`src/rtl/wb_arbiter_queued_pkg.sv`:
```
// Shared types and default widths for the writeback arbiter slice.
package wb_pkg;

  localparam int XLEN_DEF = 32;
  localparam int RA_W_DEF = 5;

  // Pipeline result source; the reserved code decodes exactly like the ALU source.
  typedef enum logic [1:0] {
    WB_ALU  = 2'b00,
    WB_MEM  = 2'b01,
    WB_LINK = 2'b10,
    WB_RSVD = 2'b11
  } wb_sel_e;

endpackage

```
`src/rtl/wb_sync_fifo.sv`:
```
// Small synchronous FIFO that buffers long-latency results ahead of the register-file port.
module wb_sync_fifo #(
  parameter int WIDTH = 37,
  parameter int DEPTH = 4,
  localparam int AW = $clog2(DEPTH),
  localparam int CW = AW + 1
) (
  input  logic             clk_i,
  input  logic             reset_i,
  input  logic             push_i,
  input  logic [WIDTH-1:0] wdata_i,
  input  logic             pop_i,
  output logic [WIDTH-1:0] rdata_o,
  output logic [CW-1:0]    count_o,
  output logic             full_o,
  output logic             empty_o
);

  logic [WIDTH-1:0] mem_q [DEPTH];
  logic [AW-1:0]    wr_ptr_q, rd_ptr_q;
  logic [CW-1:0]    count_q;
  logic             push_ok, pop_ok;

  assign full_o  = (count_q == CW'(DEPTH));
  assign empty_o = (count_q == '0);
  assign push_ok = push_i & ~full_o;
  assign pop_ok  = pop_i & ~empty_o;
  assign rdata_o = mem_q[rd_ptr_q];
  assign count_o = count_q;

  // Pointers are log2(DEPTH) wide, so they wrap modulo DEPTH on their own.
  always_ff @(posedge clk_i or negedge reset_i) begin
    if (!reset_i) begin
      wr_ptr_q <= '0;
      rd_ptr_q <= '0;
      count_q  <= '0;
    end else begin
      if (push_ok) wr_ptr_q <= wr_ptr_q + 1'b1;
      if (pop_ok)  rd_ptr_q <= rd_ptr_q + 1'b1;
      case ({push_ok, pop_ok})
        2'b10:   count_q <= count_q + 1'b1;
        2'b01:   count_q <= count_q - 1'b1;
        default: count_q <= count_q;
      endcase
    end
  end

  always_ff @(posedge clk_i) begin
    if (push_ok) mem_q[wr_ptr_q] <= wdata_i;
  end

endmodule

```
`src/rtl/wb_arbiter_queued.sv`:
```
// Writeback arbiter: merges the in-order pipeline result with queued long-latency results
// onto the single register-file write port. reset_i is asynchronous and active-low.
module wb_arbiter_queued
  import wb_pkg::*;
#(
  parameter int XLEN         = XLEN_DEF,
  parameter int RA_W         = RA_W_DEF,
  parameter int LQ_DEPTH     = 4,
  parameter int STARVE_LIMIT = 8,
  localparam int CNT_W = $clog2(LQ_DEPTH) + 1,
  localparam int SW    = $clog2(STARVE_LIMIT + 1)
) (
  input  logic             clk_i,
  input  logic             reset_i,
  input  logic             pipe_valid_i,
  input  logic             pipe_we_i,
  input  logic [RA_W-1:0]  pipe_rd_i,
  input  logic [1:0]       pipe_sel_i,
  input  logic [XLEN-1:0]  pipe_alu_i,
  input  logic [XLEN-1:0]  pipe_mem_i,
  input  logic [XLEN-1:0]  pipe_link_i,
  input  logic             lat_valid_i,
  output logic             lat_ready_o,
  input  logic [RA_W-1:0]  lat_rd_i,
  input  logic [XLEN-1:0]  lat_data_i,
  output logic             rf_we_o,
  output logic [RA_W-1:0]  rf_waddr_o,
  output logic [XLEN-1:0]  rf_wdata_o,
  output logic             wb_stall_o,
  output logic [CNT_W-1:0] lq_count_o
);

  logic             pipe_req, push, pop, lq_full, lq_empty;
  logic [RA_W-1:0]  head_rd;
  logic [XLEN-1:0]  head_data, pipe_result;

  logic             rf_we_q, rf_we_d;
  logic [RA_W-1:0]  rf_waddr_q, rf_waddr_d;
  logic [XLEN-1:0]  rf_wdata_q, rf_wdata_d;
  logic             stall_q, stall_d;
  logic [SW-1:0]    starve_q, starve_d;

  assign pipe_req    = pipe_valid_i & pipe_we_i & (pipe_rd_i != '0);
  assign lat_ready_o = ~lq_full;
  assign push        = lat_valid_i & lat_ready_o;

  wb_sync_fifo #(
    .WIDTH(RA_W + XLEN),
    .DEPTH(LQ_DEPTH)
  ) u_lq (
    .clk_i   (clk_i),
    .reset_i (reset_i),
    .push_i  (push),
    .wdata_i ({lat_rd_i, lat_data_i}),
    .pop_i   (pop),
    .rdata_o ({head_rd, head_data}),
    .count_o (lq_count_o),
    .full_o  (lq_full),
    .empty_o (lq_empty)
  );

  always_comb begin
    case (wb_sel_e'(pipe_sel_i))
      WB_MEM:  pipe_result = pipe_mem_i;
      WB_LINK: pipe_result = pipe_link_i;
      default: pipe_result = pipe_alu_i;
    endcase
  end

  // A pipe request always wins; a well-behaved upstream keeps the slot empty
  // while wb_stall is high, which hands the port to the queue head.
  always_comb begin
    rf_we_d    = 1'b0;
    rf_waddr_d = rf_waddr_q;
    rf_wdata_d = rf_wdata_q;
    starve_d   = '0;
    stall_d    = 1'b0;
    pop        = 1'b0;
    if (pipe_req) begin
      rf_we_d    = 1'b1;
      rf_waddr_d = pipe_rd_i;
      rf_wdata_d = pipe_result;
      if (!lq_empty) starve_d = starve_q + 1'b1;
    end else if (!lq_empty) begin
      pop        = 1'b1;
      rf_we_d    = (head_rd != '0);
      rf_waddr_d = head_rd;
      rf_wdata_d = head_data;
    end
    if (starve_d == SW'(STARVE_LIMIT)) begin
      stall_d  = 1'b1;
      starve_d = '0;
    end
  end

  always_ff @(posedge clk_i or negedge reset_i) begin
    if (!reset_i) begin
      rf_we_q    <= 1'b0;
      rf_waddr_q <= '0;
      rf_wdata_q <= '0;
      stall_q    <= 1'b0;
      starve_q   <= '0;
    end else begin
      rf_we_q    <= rf_we_d;
      rf_waddr_q <= rf_waddr_d;
      rf_wdata_q <= rf_wdata_d;
      stall_q    <= stall_d;
      starve_q   <= starve_d;
    end
  end

  assign rf_we_o    = rf_we_q;
  assign rf_waddr_o = rf_waddr_q;
  assign rf_wdata_o = rf_wdata_q;
  assign wb_stall_o = stall_q;

  pipeDuringStall: assert property (@(posedge clk_i) disable iff (!reset_i)
    wb_stall_o |-> !pipe_valid_i);

endmodule
```
`config.mk`:
```
export PLATFORM = ihp-sg13g2
export DESIGN_NAME = wb_arbiter_queued
export DESIGN_NICKNAME = d
export VERILOG_FILES = /design/src/rtl/wb_arbiter_queued_pkg.sv /design/src/rtl/wb_sync_fifo.sv /design/src/rtl/wb_arbiter_queued.sv
export SDC_FILE = /design/constraint.sdc
export NUM_CORES = 1
export LEC_CHECK = 0
export BUFFER_PORTS_ARGS = -buffer_cell sg13g2_buf_2
export CORE_ASPECT_RATIO = 2
export CORE_MARGIN = 24
export CORE_UTILIZATION = 35
export CTS_BUF_LIST = sg13g2_buf_16
export DETAILED_ROUTE_END_ITERATION = 8
export PLACE_DENSITY = 0.6
export SLEW_MARGIN = 0
export SYNTH_ARGS = -nofsm -noshare
export SYNTH_HDL_FRONTEND = slang
export SYNTH_SLANG_ARGS = --single-unit
```
`constraint.sdc`:
```
create_clock -name clk_i -period 1.32 [get_ports clk_i]
set_clock_uncertainty 0.05 [all_clocks]
set_input_delay 0.198 -clock clk_i [delete_from_list [all_inputs] [get_ports clk_i]]
set_output_delay 0.198 -clock clk_i [all_outputs]
set_load 0.02 [all_outputs]
```
==> results of run 1 <==
worst paths after layout:
kind / from / end / slack (ns) / cells after the start
hold / removal: pipe_rd_i[2] / rf_waddr_o[2]$_DFFE_PN0P_ / 0.05 / 3
min in group asynchronous: reset_i / starve_q[1]$_DFF_PN0_ / 0.06 / 1
max in group asynchronous: reset_i / rf_wdata_o[20]$_DFFE_PN0P_ / 0.75 / 3
setup reg to reg: u_lq.count_o[0]$_DFFE_PN0P_ / u_lq.mem_q[0][7]$_DFFE_PP_ / 0.13 / 7
hold reg to reg: starve_q[3]$_DFF_PN0_ / wb_stall_o$_DFF_PN0_ / 0.20 / 1
setup / recovery: pipe_rd_i[0] / u_lq.count_o[1]$_DFFE_PN0P_ / 0.03 / 7
logic make-up after synthesis:
group | Yosys count | share of synthesized area, %
other | 1 | 0.0396
DFF | 198 | 53.0
AOI/OAI and AO/OA | 82 | 4.20
buffers and inverters | 65 | 5.24
xor gates and xnor gates | 7 | 0.555
muxes | 282 | 32.0
and+or+nand+nor | 107 | 5.00
layout by cell type, fill, tap and decap left out, types with 2 or more instances in the layout:
master         count
a21o_1             2
nand2b_1          32
tiehi            148
buf_16            49
buf_8             18
xor2_1             2
buf_1             61
dfrbpq_1         198
xnor2_1            5
buf_2            215
buf_4             10
and4_1             2
nor3_1             7
a221oi_1           2
inv_1             11
mux4_1            37
nand3_1            6
or2_1              2
nor2_1            39
a21oi_1           39
nor2b_1            4
o21ai_1           37
dlygate4sd3_1      3
mux2_1           245
nand2_1            9
cell usage after synthesis, drive strengths merged:
master,number,share of area [%]
mux2,245,24
dfrbpq,198,53
buf,60,5.1
a21oi,40,2.0
nor2,40,1.6
mux4,37,7.7
o21ai,37,1.8
nand2b,32,1.6
nand2,9,0.36
nor3,8,0.40
nand3,6,0.30
inv,5,0.15
xnor2,5,0.40
nor2b,4,0.20
a21o,2,0.14
a221oi,2,0.16
and4,2,0.16
or2,2,0.099
xor2,2,0.16
a22oi,1,0.059
and2,1,0.050
and3,1,0.069
nand3b,1,0.069
nor4,1,0.12
tiehi,1,0.040
worst max-delay path: stages:
cell and delay, ns:
dlygate4sd3_1 0.36, buf_2 0.08, nor4_2 0.13, a21o_1 0.17
buf_1 0.16, a21oi_1 0.09, a221oi_1 0.19
per-stage QoR:
| stage | hold slack (ns) | setup TNS, ns |
|---|---|---|
| 3_5_place_dp | 0.196 | 0 |
| 2_1_floorplan | 0.183 | 0 |
| 6_report | 0.0488 | 0 |
| 3_3_place_gp | 0.196 | 0 |
| 5_1_grt | 0.00784 | -0.00241 |
| 4_1_cts | 0.00623 | 0 |
power breakdown:
group	total, W	internal (W)	switching (W)
clock network	0.00750	0.00539	0.00211
registers	0.0133	0.0123	0.00106
logic	0.00822	0.00510	0.00312
timing repair:
item | CTS | global route
setup endpoints to repair | 1 | 29
hold buffers | 3 | 0
pin swaps | 0 | 1
endpoints found under the hold margin | 3 | 0
gates resized for setup | 0 | 6
setup buffers | 1 | 0
cell type report:
type / instances / area, µm²
Timing Repair Buffer: 307 / 3010
Clock buffer: 49 / 2220
Inverter: 5 / 27.2
Fill cell: 2897 / 27500
Tie cell: 148 / 1070
Multi-Input combinational cell: 478 / 7650
Clock inverter: 6 / 32.7
Sequential cell: 198 / 9700
sequential cells by signal, summed over array words and instances, names as in the netlist:
signal / cells
rf_we_o: 1
wb_stall_o: 1
u_lq.wr_ptr_q: 2
u_lq.count_o: 3
rf_wdata_o: 32
u_lq.rd_ptr_q: 2
rf_waddr_o: 5
u_lq.mem_q: 148
starve_q: 4
per-layer routing:
layer / GRT usage (%) / part of all wire [%]
Metal5: 0 / 0
Metal4: 0 / 1.3
Metal3: 9.75 / 40
Metal2: 18.1 / 58
==> flow_metrics.py, run 1 <==
metrics = {
    "run_status": {
        "outcome": "complete, but fails checks",
        "violations": "max-fanout violations",
    },
    "synth": {
        "ys_seq_elements": 198,
        "synth_cell_type_count": 31,
        "syn-instance-count": 742,
        "synth_area_um2": 18300,
        "yosysWarnings": 1,
        "synth_area_per_cell_um2": 24.7,
        "ys_seq_area_share_pct": 53.0,
    },
    "detailed_routing": {
        "wl_metal2_mm": 22.9,
        "drc": 0,
        "drtAntennaViolNets": 0,
        "wirelength_mm": 39.3,
        "drt_iter0_drc": 282,
        "wl_metal4_um": 503,
        "avgViaCountPerCell": 5.65,
        "wl_metal3_mm": 15.9,
        "dr.pass1.iters": 4,
        "wl_per_cell_um": 33.0,
        "vias": 6731,
    },
    "place": {
        "gp_congestion": 0.576,
        "dp_slack_ns": 0.0187,
        "postPlaceCellArea_um2": 21400,
        "dpl.hpwl_mm": 32.1,
        "dp_cells": 1132,
        "portBuffers": 187,
    },
    "setup_path": {
        "crit_required_ns": 1.41,
        "worstSetupStartpointType": "input pin",
        "crit_type": "in2reg",
        "arrival_ns": 1.38,
        "cp-end-kind": "flip-flop",
        "cp_max_fo": 6,
    },
    "cells_and_area": {
        "drive_above_1_share_pct": 24.9,
        "syn_to_final_growth_pct": 29.5,
        "post-route-cell-area_um2": 23700,
        "diodes": 0,
        "num-nets-final": 1332,
        "fin_cells": 1191,
        "postLayoutCoreUtil_pct": 46.3,
    },
    "die": {
        "start_util_pct": 35.8,
        "die_area_um2": 77900,
        "die_x_um": 210,
        "die-height_um": 371,
        "core_um2": 51200,
        "rows": 84,
        "nWellTaps": 0,
        "ios": 188,
    },
    "global_routing": {
        "overflow": 0,
        "grt_pass1_wl_mm": 57.8,
        "grtUsageTotal_pct": 6.73,
        "grt_max_degree": 17,
        "antenna_found_initial": 0,
        "grt_pass1_vias": 7353,
    },
    "clock_network": {
        "cts.clk_slew.worst_paths_ns": 0.02,
        "cts-root-buf": "buf_16",
        "cts_sinks": 198,
        "cts_buffer_depth": 3,
        "htree_levels": 5,
        "numCtsBuffers": 49,
        "clock_latency_ns": 0.29,
        "cts_tree": "built",
    },
    "sta": {
        "setup_viol": 0,
        "layout_setup_ws_ns": 0.0289,
        "drv_fanout": 1,
        "timing.fmax_mhz": 775,
        "finalCriticalPeriod_ns": 1.29,
        "slew_headroom_pct": 90.5,
        "worstMarginPinSlew_ns": 0.238,
        "hold_viol": 0,
        "period_share_pct": 97.8,
        "slew_violations": 0,
    },
    "power_and_ir_drop": {
        "vdd_drop_max_mv": 11.5,
        "powerDensity_nw_per_um2": 1230,
        "p_leak_nw": 1910,
        "total_power_w": 0.0291,
    },
    "min_path": {
        "hp-class": "in2reg",
    },
    "run": {
        "cap_violations": 0,
    },
}
Power figures use the tool's default switching activity.
==> run 2, diff against run 1 <==
==> constraint.sdc (replaced) <==
create_clock -name clk_i -period 1.32 [get_ports clk_i]
set_clock_uncertainty 0.05 [all_clocks]
set_input_delay 0.066 -clock clk_i [delete_from_list [all_inputs] [get_ports clk_i]]
set_output_delay 0.066 -clock clk_i [all_outputs]
set_load 0.02 [all_outputs]
==> run 2 against run 1 <==
  * The flow still finishes with violations (max-fanout violations)
  * Via count up 2.9%
  * Highest routed layer unchanged
  * Hold slack better by 0.0076 ns
  * First-iteration DRC count up 19%
==> flow_metrics.py, run 2 (synthesis gave the netlist of run 1 again) <==
metrics = {
    "run_status": {
        "outcome": "complete, but fails checks",
        "violations": "max-fanout violations",
    },
    "sta": {
        "setup_viol": 0,
        "slew_headroom_pct": 89.3,
        "drv_fanout": 1,
        "hold_viol": 0,
        "timing.fmax_mhz": 806,
        "period_share_pct": 94.0,
        "layout_setup_ws_ns": 0.0791,
        "finalCriticalPeriod_ns": 1.24,
        "slew_violations": 0,
        "worstMarginPinSlew_ns": 0.269,
    },
    "setup_path": {
        "crit_type": "in2reg",
        "r2r-start": "u_lq.count_o[0]$_DFFE_PN0P_",
        "arrival_ns": 1.36,
        "cp-end-kind": "flip-flop",
        "cp_max_fo": 8,
        "endpoint": "u_lq.mem_q[1][31]$_DFFE_PP_",
        "worstSetupStartpointType": "input pin",
        "r2r_cells": 6,
        "startpoint": "lat_valid_i",
        "r2r-end": "u_lq.mem_q[1][31]$_DFFE_PP_",
        "ff2ff_setup_slack_ns": 0.10,
        "crit_required_ns": 1.44,
    },
    "global_routing": {
        "grt_max_degree": 17,
        "antenna_found_initial": 0,
        "grt_pass1_wl_mm": 59.1,
        "overflow": 0,
        "grt_pass1_vias": 7618,
        "grtUsageTotal_pct": 6.88,
    },
    "detailed_routing": {
        "avgViaCountPerCell": 5.63,
        "drt_iter0_drc": 335,
        "dr.pass1.iters": 5,
        "drtAntennaViolNets": 0,
        "wl_per_cell_um": 32.6,
        "drc": 0,
        "vias": 6924,
        "wirelength_mm": 40.1,
    },
    "power_and_ir_drop": {
        "p_leak_nw": 1880,
        "total_power_w": 0.0292,
        "vdd_drop_max_mv": 10.3,
        "powerDensity_nw_per_um2": 1190,
    },
    "clock_network": {
        "numCtsBuffers": 49,
        "clock_latency_ns": 0.29,
        "cts.clk_slew.worst_paths_ns": 0.02,
        "cts_buffer_depth": 3,
        "cts_sinks": 198,
        "cts-root-buf": "buf_16",
        "htree_levels": 5,
        "cts_tree": "built",
    },
    "die": {
        "nWellTaps": 0,
        "die-height_um": 371,
        "die_x_um": 210,
        "start_util_pct": 35.8,
        "core_um2": 51200,
        "rows": 84,
        "die_area_um2": 77900,
        "ios": 188,
    },
    "cells_and_area": {
        "top_register": "u_lq.mem_q",
        "final_common_cell": "mux2_1",
        "fin_cells": 1230,
        "syn_to_final_growth_pct": 34.0,
        "postLayoutCoreUtil_pct": 47.9,
        "largest_reg_flops": 148,
        "num-nets-final": 1371,
        "diodes": 0,
        "layout_common_cells": "245 x mux2_1, 207 x buf_2, 198 x dfrbpq_1, 148 x tiehi, 55 x buf_1",
        "drive_above_1_share_pct": 24.1,
        "fillCellCount": 2854,
    },
    "place": {
        "portBuffers": 187,
        "dp_cells": 1124,
        "dp_slack_ns": 0.0466,
        "gp_congestion": 0.573,
        "dpl.hpwl_mm": 32.2,
    },
    "min_path": {
        "hp-class": "in2reg",
        "min_path_cells": 4,
    },
    "run": {
        "cap_violations": 0,
    },
}
run 2: routing by layer:
metal   vias up  wire [µm]  global-route usage [%]  share of wire (%)
Metal5        -          0                       0                  0
Metal3       87      15700                    9.63                 39
Metal1     3722          -                       -                  -
Metal2     3115      23700                    18.9                 59
Metal4        0        660                       0                1.6
run 2: metrics by stage:
stage	hold WS (ns)	area, µm²	setup TNS [ns]
floorplan	0.112	19400	0
global placement	0.194	21400	0
detailed placement	0.194	21400	0
CTS	0.0122	24500	0
global route	0.0392	24500	-0.000454
finish	0.0564	24500	0
run 2: area by class of cell:
cell class	instances	area (µm²)	share of cell area, %
Clock buffer	49	2220	9.06
Clock inverter	6	32.7	0.133
Inverter	5	27.2	0.111
Multi-Input combinational cell	478	7660	31.2
Sequential cell	198	9700	39.5
Tie cell	148	1070	4.38
Timing Repair Buffer	346	3820	15.6
run 2: critical path, cell delays in order:
cell,delay (ns)
dlygate4sd3_1,0.37
buf_2,0.10
inv_1,0.07
a21oi_2,0.13
and3_2,0.21
buf_8,0.11
buf_2,0.13
mux2_1,0.18
run 2: worst min-delay path by stage:
| stage | from | to | slack [ns] |
|---|---|---|---|
| detailed placement | pipe_rd_i[4] | rf_waddr_o[4]$_DFFE_PN0P_ | 0.19 |
| CTS | pipe_link_i[26] | rf_wdata_o[26]$_DFFE_PN0P_ | 0.01 |
| global route | pipe_link_i[28] | rf_wdata_o[28]$_DFFE_PN0P_ | 0.04 |
| floorplan | reset_i | rf_waddr_o[0]$_DFFE_PN0P_ | 0.11 |
| finish | pipe_link_i[26] | rf_wdata_o[26]$_DFFE_PN0P_ | 0.06 |
| global placement | pipe_rd_i[4] | rf_waddr_o[4]$_DFFE_PN0P_ | 0.19 |
run 2: repair_timing:
action                                  CTS  global route
endpoints found under the setup margin    0            67
gates resized for setup                   0             3
hold endpoints to repair                157             0
hold buffers                             49             0
setup buffers                             0             2
run 2: report_power, final:
part	total, W	internal (W)	switching, W
sequential	0.0133	0.0123	0.00104
clock	0.00753	0.00539	0.00214
combinational	0.00836	0.00522	0.00314
==> run 3, diff against run 2 <==
--- a/config.mk
+++ b/config.mk
@@ -11,7 +11,9 @@
 export CORE_UTILIZATION = 35
 export CTS_BUF_LIST = sg13g2_buf_16
 export DETAILED_ROUTE_END_ITERATION = 8
+export MAX_ROUTING_LAYER = Metal4
 export PLACE_DENSITY = 0.6
+export REMOVE_ABC_BUFFERS = 1
 export SLEW_MARGIN = 0
 export SYNTH_ARGS = -nofsm -noshare
 export SYNTH_HDL_FRONTEND = slang
==> run 3 against run 2 <==
  * Sequential cell count unchanged
  * Critical path type unchanged
  * The flow still finishes with violations (max-fanout violations)
  * Utilization decreased by 0.25 points
  * Routed wire length decreased by 7.7%
  * Via count decreased by 1.9%
  * Hold slack got worse by 0.0025 ns
  * Die area unchanged
  * Final area decreased by 0.52%
==> flow_metrics.py, run 3 (synthesis gave the netlist of run 1 again) <==
metrics = {
    "run_status": {
        "outcome": "complete, but fails checks",
        "violations": "max-fanout violations",
    },
    "cells_and_area": {
        "final_common_cell": "mux2_1",
        "layout_common_cells": "245 x mux2_1, 211 x buf_2, 198 x dfrbpq_1, 148 x tiehi, 58 x buf_1",
        "top_register": "u_lq.mem_q",
        "diodes": 0,
        "largest_reg_flops": 148,
        "fin_cells": 1231,
        "num-nets-final": 1372,
        "syn_to_final_growth_pct": 33.3,
        "drive_above_1_share_pct": 23.9,
    },
    "clock_network": {
        "cts.clk_slew.worst_paths_ns": 0.02,
        "numCtsBuffers": 49,
        "cts_sinks": 198,
        "cts_buffer_depth": 3,
        "htree_levels": 5,
        "clock_latency_ns": 0.30,
        "cts-root-buf": "buf_16",
        "cts_tree": "built",
    },
    "die": {
        "nWellTaps": 0,
        "start_util_pct": 35.8,
        "core_um2": 51200,
        "rows": 84,
        "die_x_um": 210,
        "die_area_um2": 77900,
        "die-height_um": 371,
        "ios": 188,
    },
    "power_and_ir_drop": {
        "p_leak_nw": 1880,
        "powerDensity_nw_per_um2": 1190,
        "vdd_drop_max_mv": 11.7,
    },
    "run": {
        "cap_violations": 0,
    },
    "place": {
        "gp_congestion": 0.687,
        "dpl.hpwl_mm": 29.7,
        "dp_cells": 1124,
        "portBuffers": 187,
    },
    "setup_path": {
        "arrival_ns": 1.35,
        "path_buf_inv": 4,
        "r2r_cells": 5,
        "r2r-start": "u_lq.count_o[2]$_DFFE_PN0P_",
        "critPathTopFamily": "buffers and inverters",
        "cp_max_fo": 8,
        "cpMostUsedCell": "buf_2",
        "critical_path.cell_chain": "dlygate4sd3_1 -> buf_2 -> nor4_2 -> a21o_1 -> buf_8 -> buf_2 -> nand3_1 -> xnor2_1",
        "worstSetupStartpointType": "input pin",
        "crit_slowest_cell": "dlygate4sd3_1",
        "ff2ff_setup_slack_ns": 0.11,
        "crit_type": "in2reg",
        "crit_required_ns": 1.44,
        "path_depth": 8,
        "r2r-end": "rf_wdata_o[2]$_DFFE_PN0P_",
        "cp-end-kind": "flip-flop",
        "cp_slowest_stage_delay_ns": 0.36,
    },
    "sta": {
        "period_share_pct": 93.6,
        "tns_ns": 0,
        "timing.fmax_mhz": 809,
        "slew_violations": 0,
        "worstMarginPinSlew_ns": 0.262,
        "setup_viol": 0,
        "rsz0062_at_grt": "no",
        "hold_viol": 0,
        "finalCriticalPeriod_ns": 1.24,
        "slew_headroom_pct": 89.5,
        "drv_fanout": 1,
    },
    "detailed_routing": {
        "wl_per_cell_um": 30.1,
        "wirelength_mm": 37.0,
        "dr.pass1.iters": 4,
        "avgViaCountPerCell": 5.52,
        "drt_iter0_drc": 187,
        "drtAntennaViolNets": 0,
        "vias": 6793,
        "drc": 0,
    },
    "min_path": {
        "worstHoldStart": "pipe_link_i[27]",
        "hold_end": "rf_wdata_o[27]$_DFFE_PN0P_",
        "min_path_cells": 4,
        "hp-class": "in2reg",
    },
    "global_routing": {
        "overflow": 0,
        "grt_pass1_wl_mm": 55.8,
        "antenna_found_initial": 0,
        "grt_pass1_vias": 7642,
        "grtUsageTotal_pct": 8.81,
        "grt_max_degree": 17,
    },
}
run 3: cell count changes in the layout (fill, tap and decap cells not counted), sizes merged:
| cell | before | now |
|---|---|---|
| buf | 346 | 348 |
| dlygate4sd3 | 49 | 48 |
run 3: power breakdown:
part | internal, W | switching [W]
clock | 0.00539 | 0.00215
combinational | 0.00517 | 0.00298
sequential | 0.0123 | 0.00102
run 3: metrics by stage:
stage / instance area (µm²) / util, % / hold WS [ns] / power, W / setup WS (ns)
2_1_floorplan: 18400 / - / 0.112 / 0.0193 / -1.51
3_3_place_gp: 21300 / 41.6 / 0.195 / 0.0214 / 0.107
3_5_place_dp: 21300 / 41.6 / 0.196 / 0.0215 / 0.0741
4_1_cts: 24400 / 47.6 / 0.00782 / 0.0292 / 0.0534
5_1_grt: 24400 / 47.7 / 0.0151 / 0.0302 / 0.00390
6_report: 24400 / 47.7 / 0.0539 / 0.0290 / 0.0844
run 3: worst max path at each step:
stage | startpoint | endpoint
2_1_floorplan | u_lq.count_o[0]$_DFFE_PN0P_ | u_lq.mem_q[0][0]$_DFFE_PP_
3_3_place_gp | u_lq.count_o[0]$_DFFE_PN0P_ | u_lq.mem_q[0][12]$_DFFE_PP_
3_5_place_dp | u_lq.count_o[2]$_DFFE_PN0P_ | rf_wdata_o[11]$_DFFE_PN0P_
4_1_cts | u_lq.count_o[2]$_DFFE_PN0P_ | rf_wdata_o[11]$_DFFE_PN0P_
5_1_grt | u_lq.count_o[0]$_DFFE_PN0P_ | u_lq.mem_q[3][27]$_DFFE_PP_
6_report | pipe_rd_i[2] | u_lq.rd_ptr_q[1]$_DFFE_PN0P_
run 3: layer usage:
metal / routed length, µm / track usage (%) / vias to the layer above
Metal1: - / - / 3722
Metal2: 20900 / 16.1 / 3046
Metal3: 16000 / 9.98 / 25
Metal4: 72 / 0 / 0
Metal5: 0 / - / -
run 3: what timing repair did:
action,4_1_cts,5_1_grt
setup buffers,0,4
hold endpoints to repair,155,0
gates resized for setup,0,3
endpoints found under the setup margin,0,22
hold buffers,48,0
run 3: final cells by class:
type / count / area [µm²]
fillers: 2881 / 26800
tie cells: 148 / 1070
inverters: 5 / 27.2
repair buffers: 347 / 3700
clock inverters: 6 / 32.7
flip-flops and latches: 198 / 9700
clock buffers: 49 / 2220
multi-input cells: 478 / 7650
run 3: worst reg2reg max path, stage delays in order (launching register included):
cell and delay [ns]:
dfrbpq_1 0.21, nor3_1 0.17, buf_4 0.18, buf_1 0.18
mux2_1 0.20, mux2_1 0.11
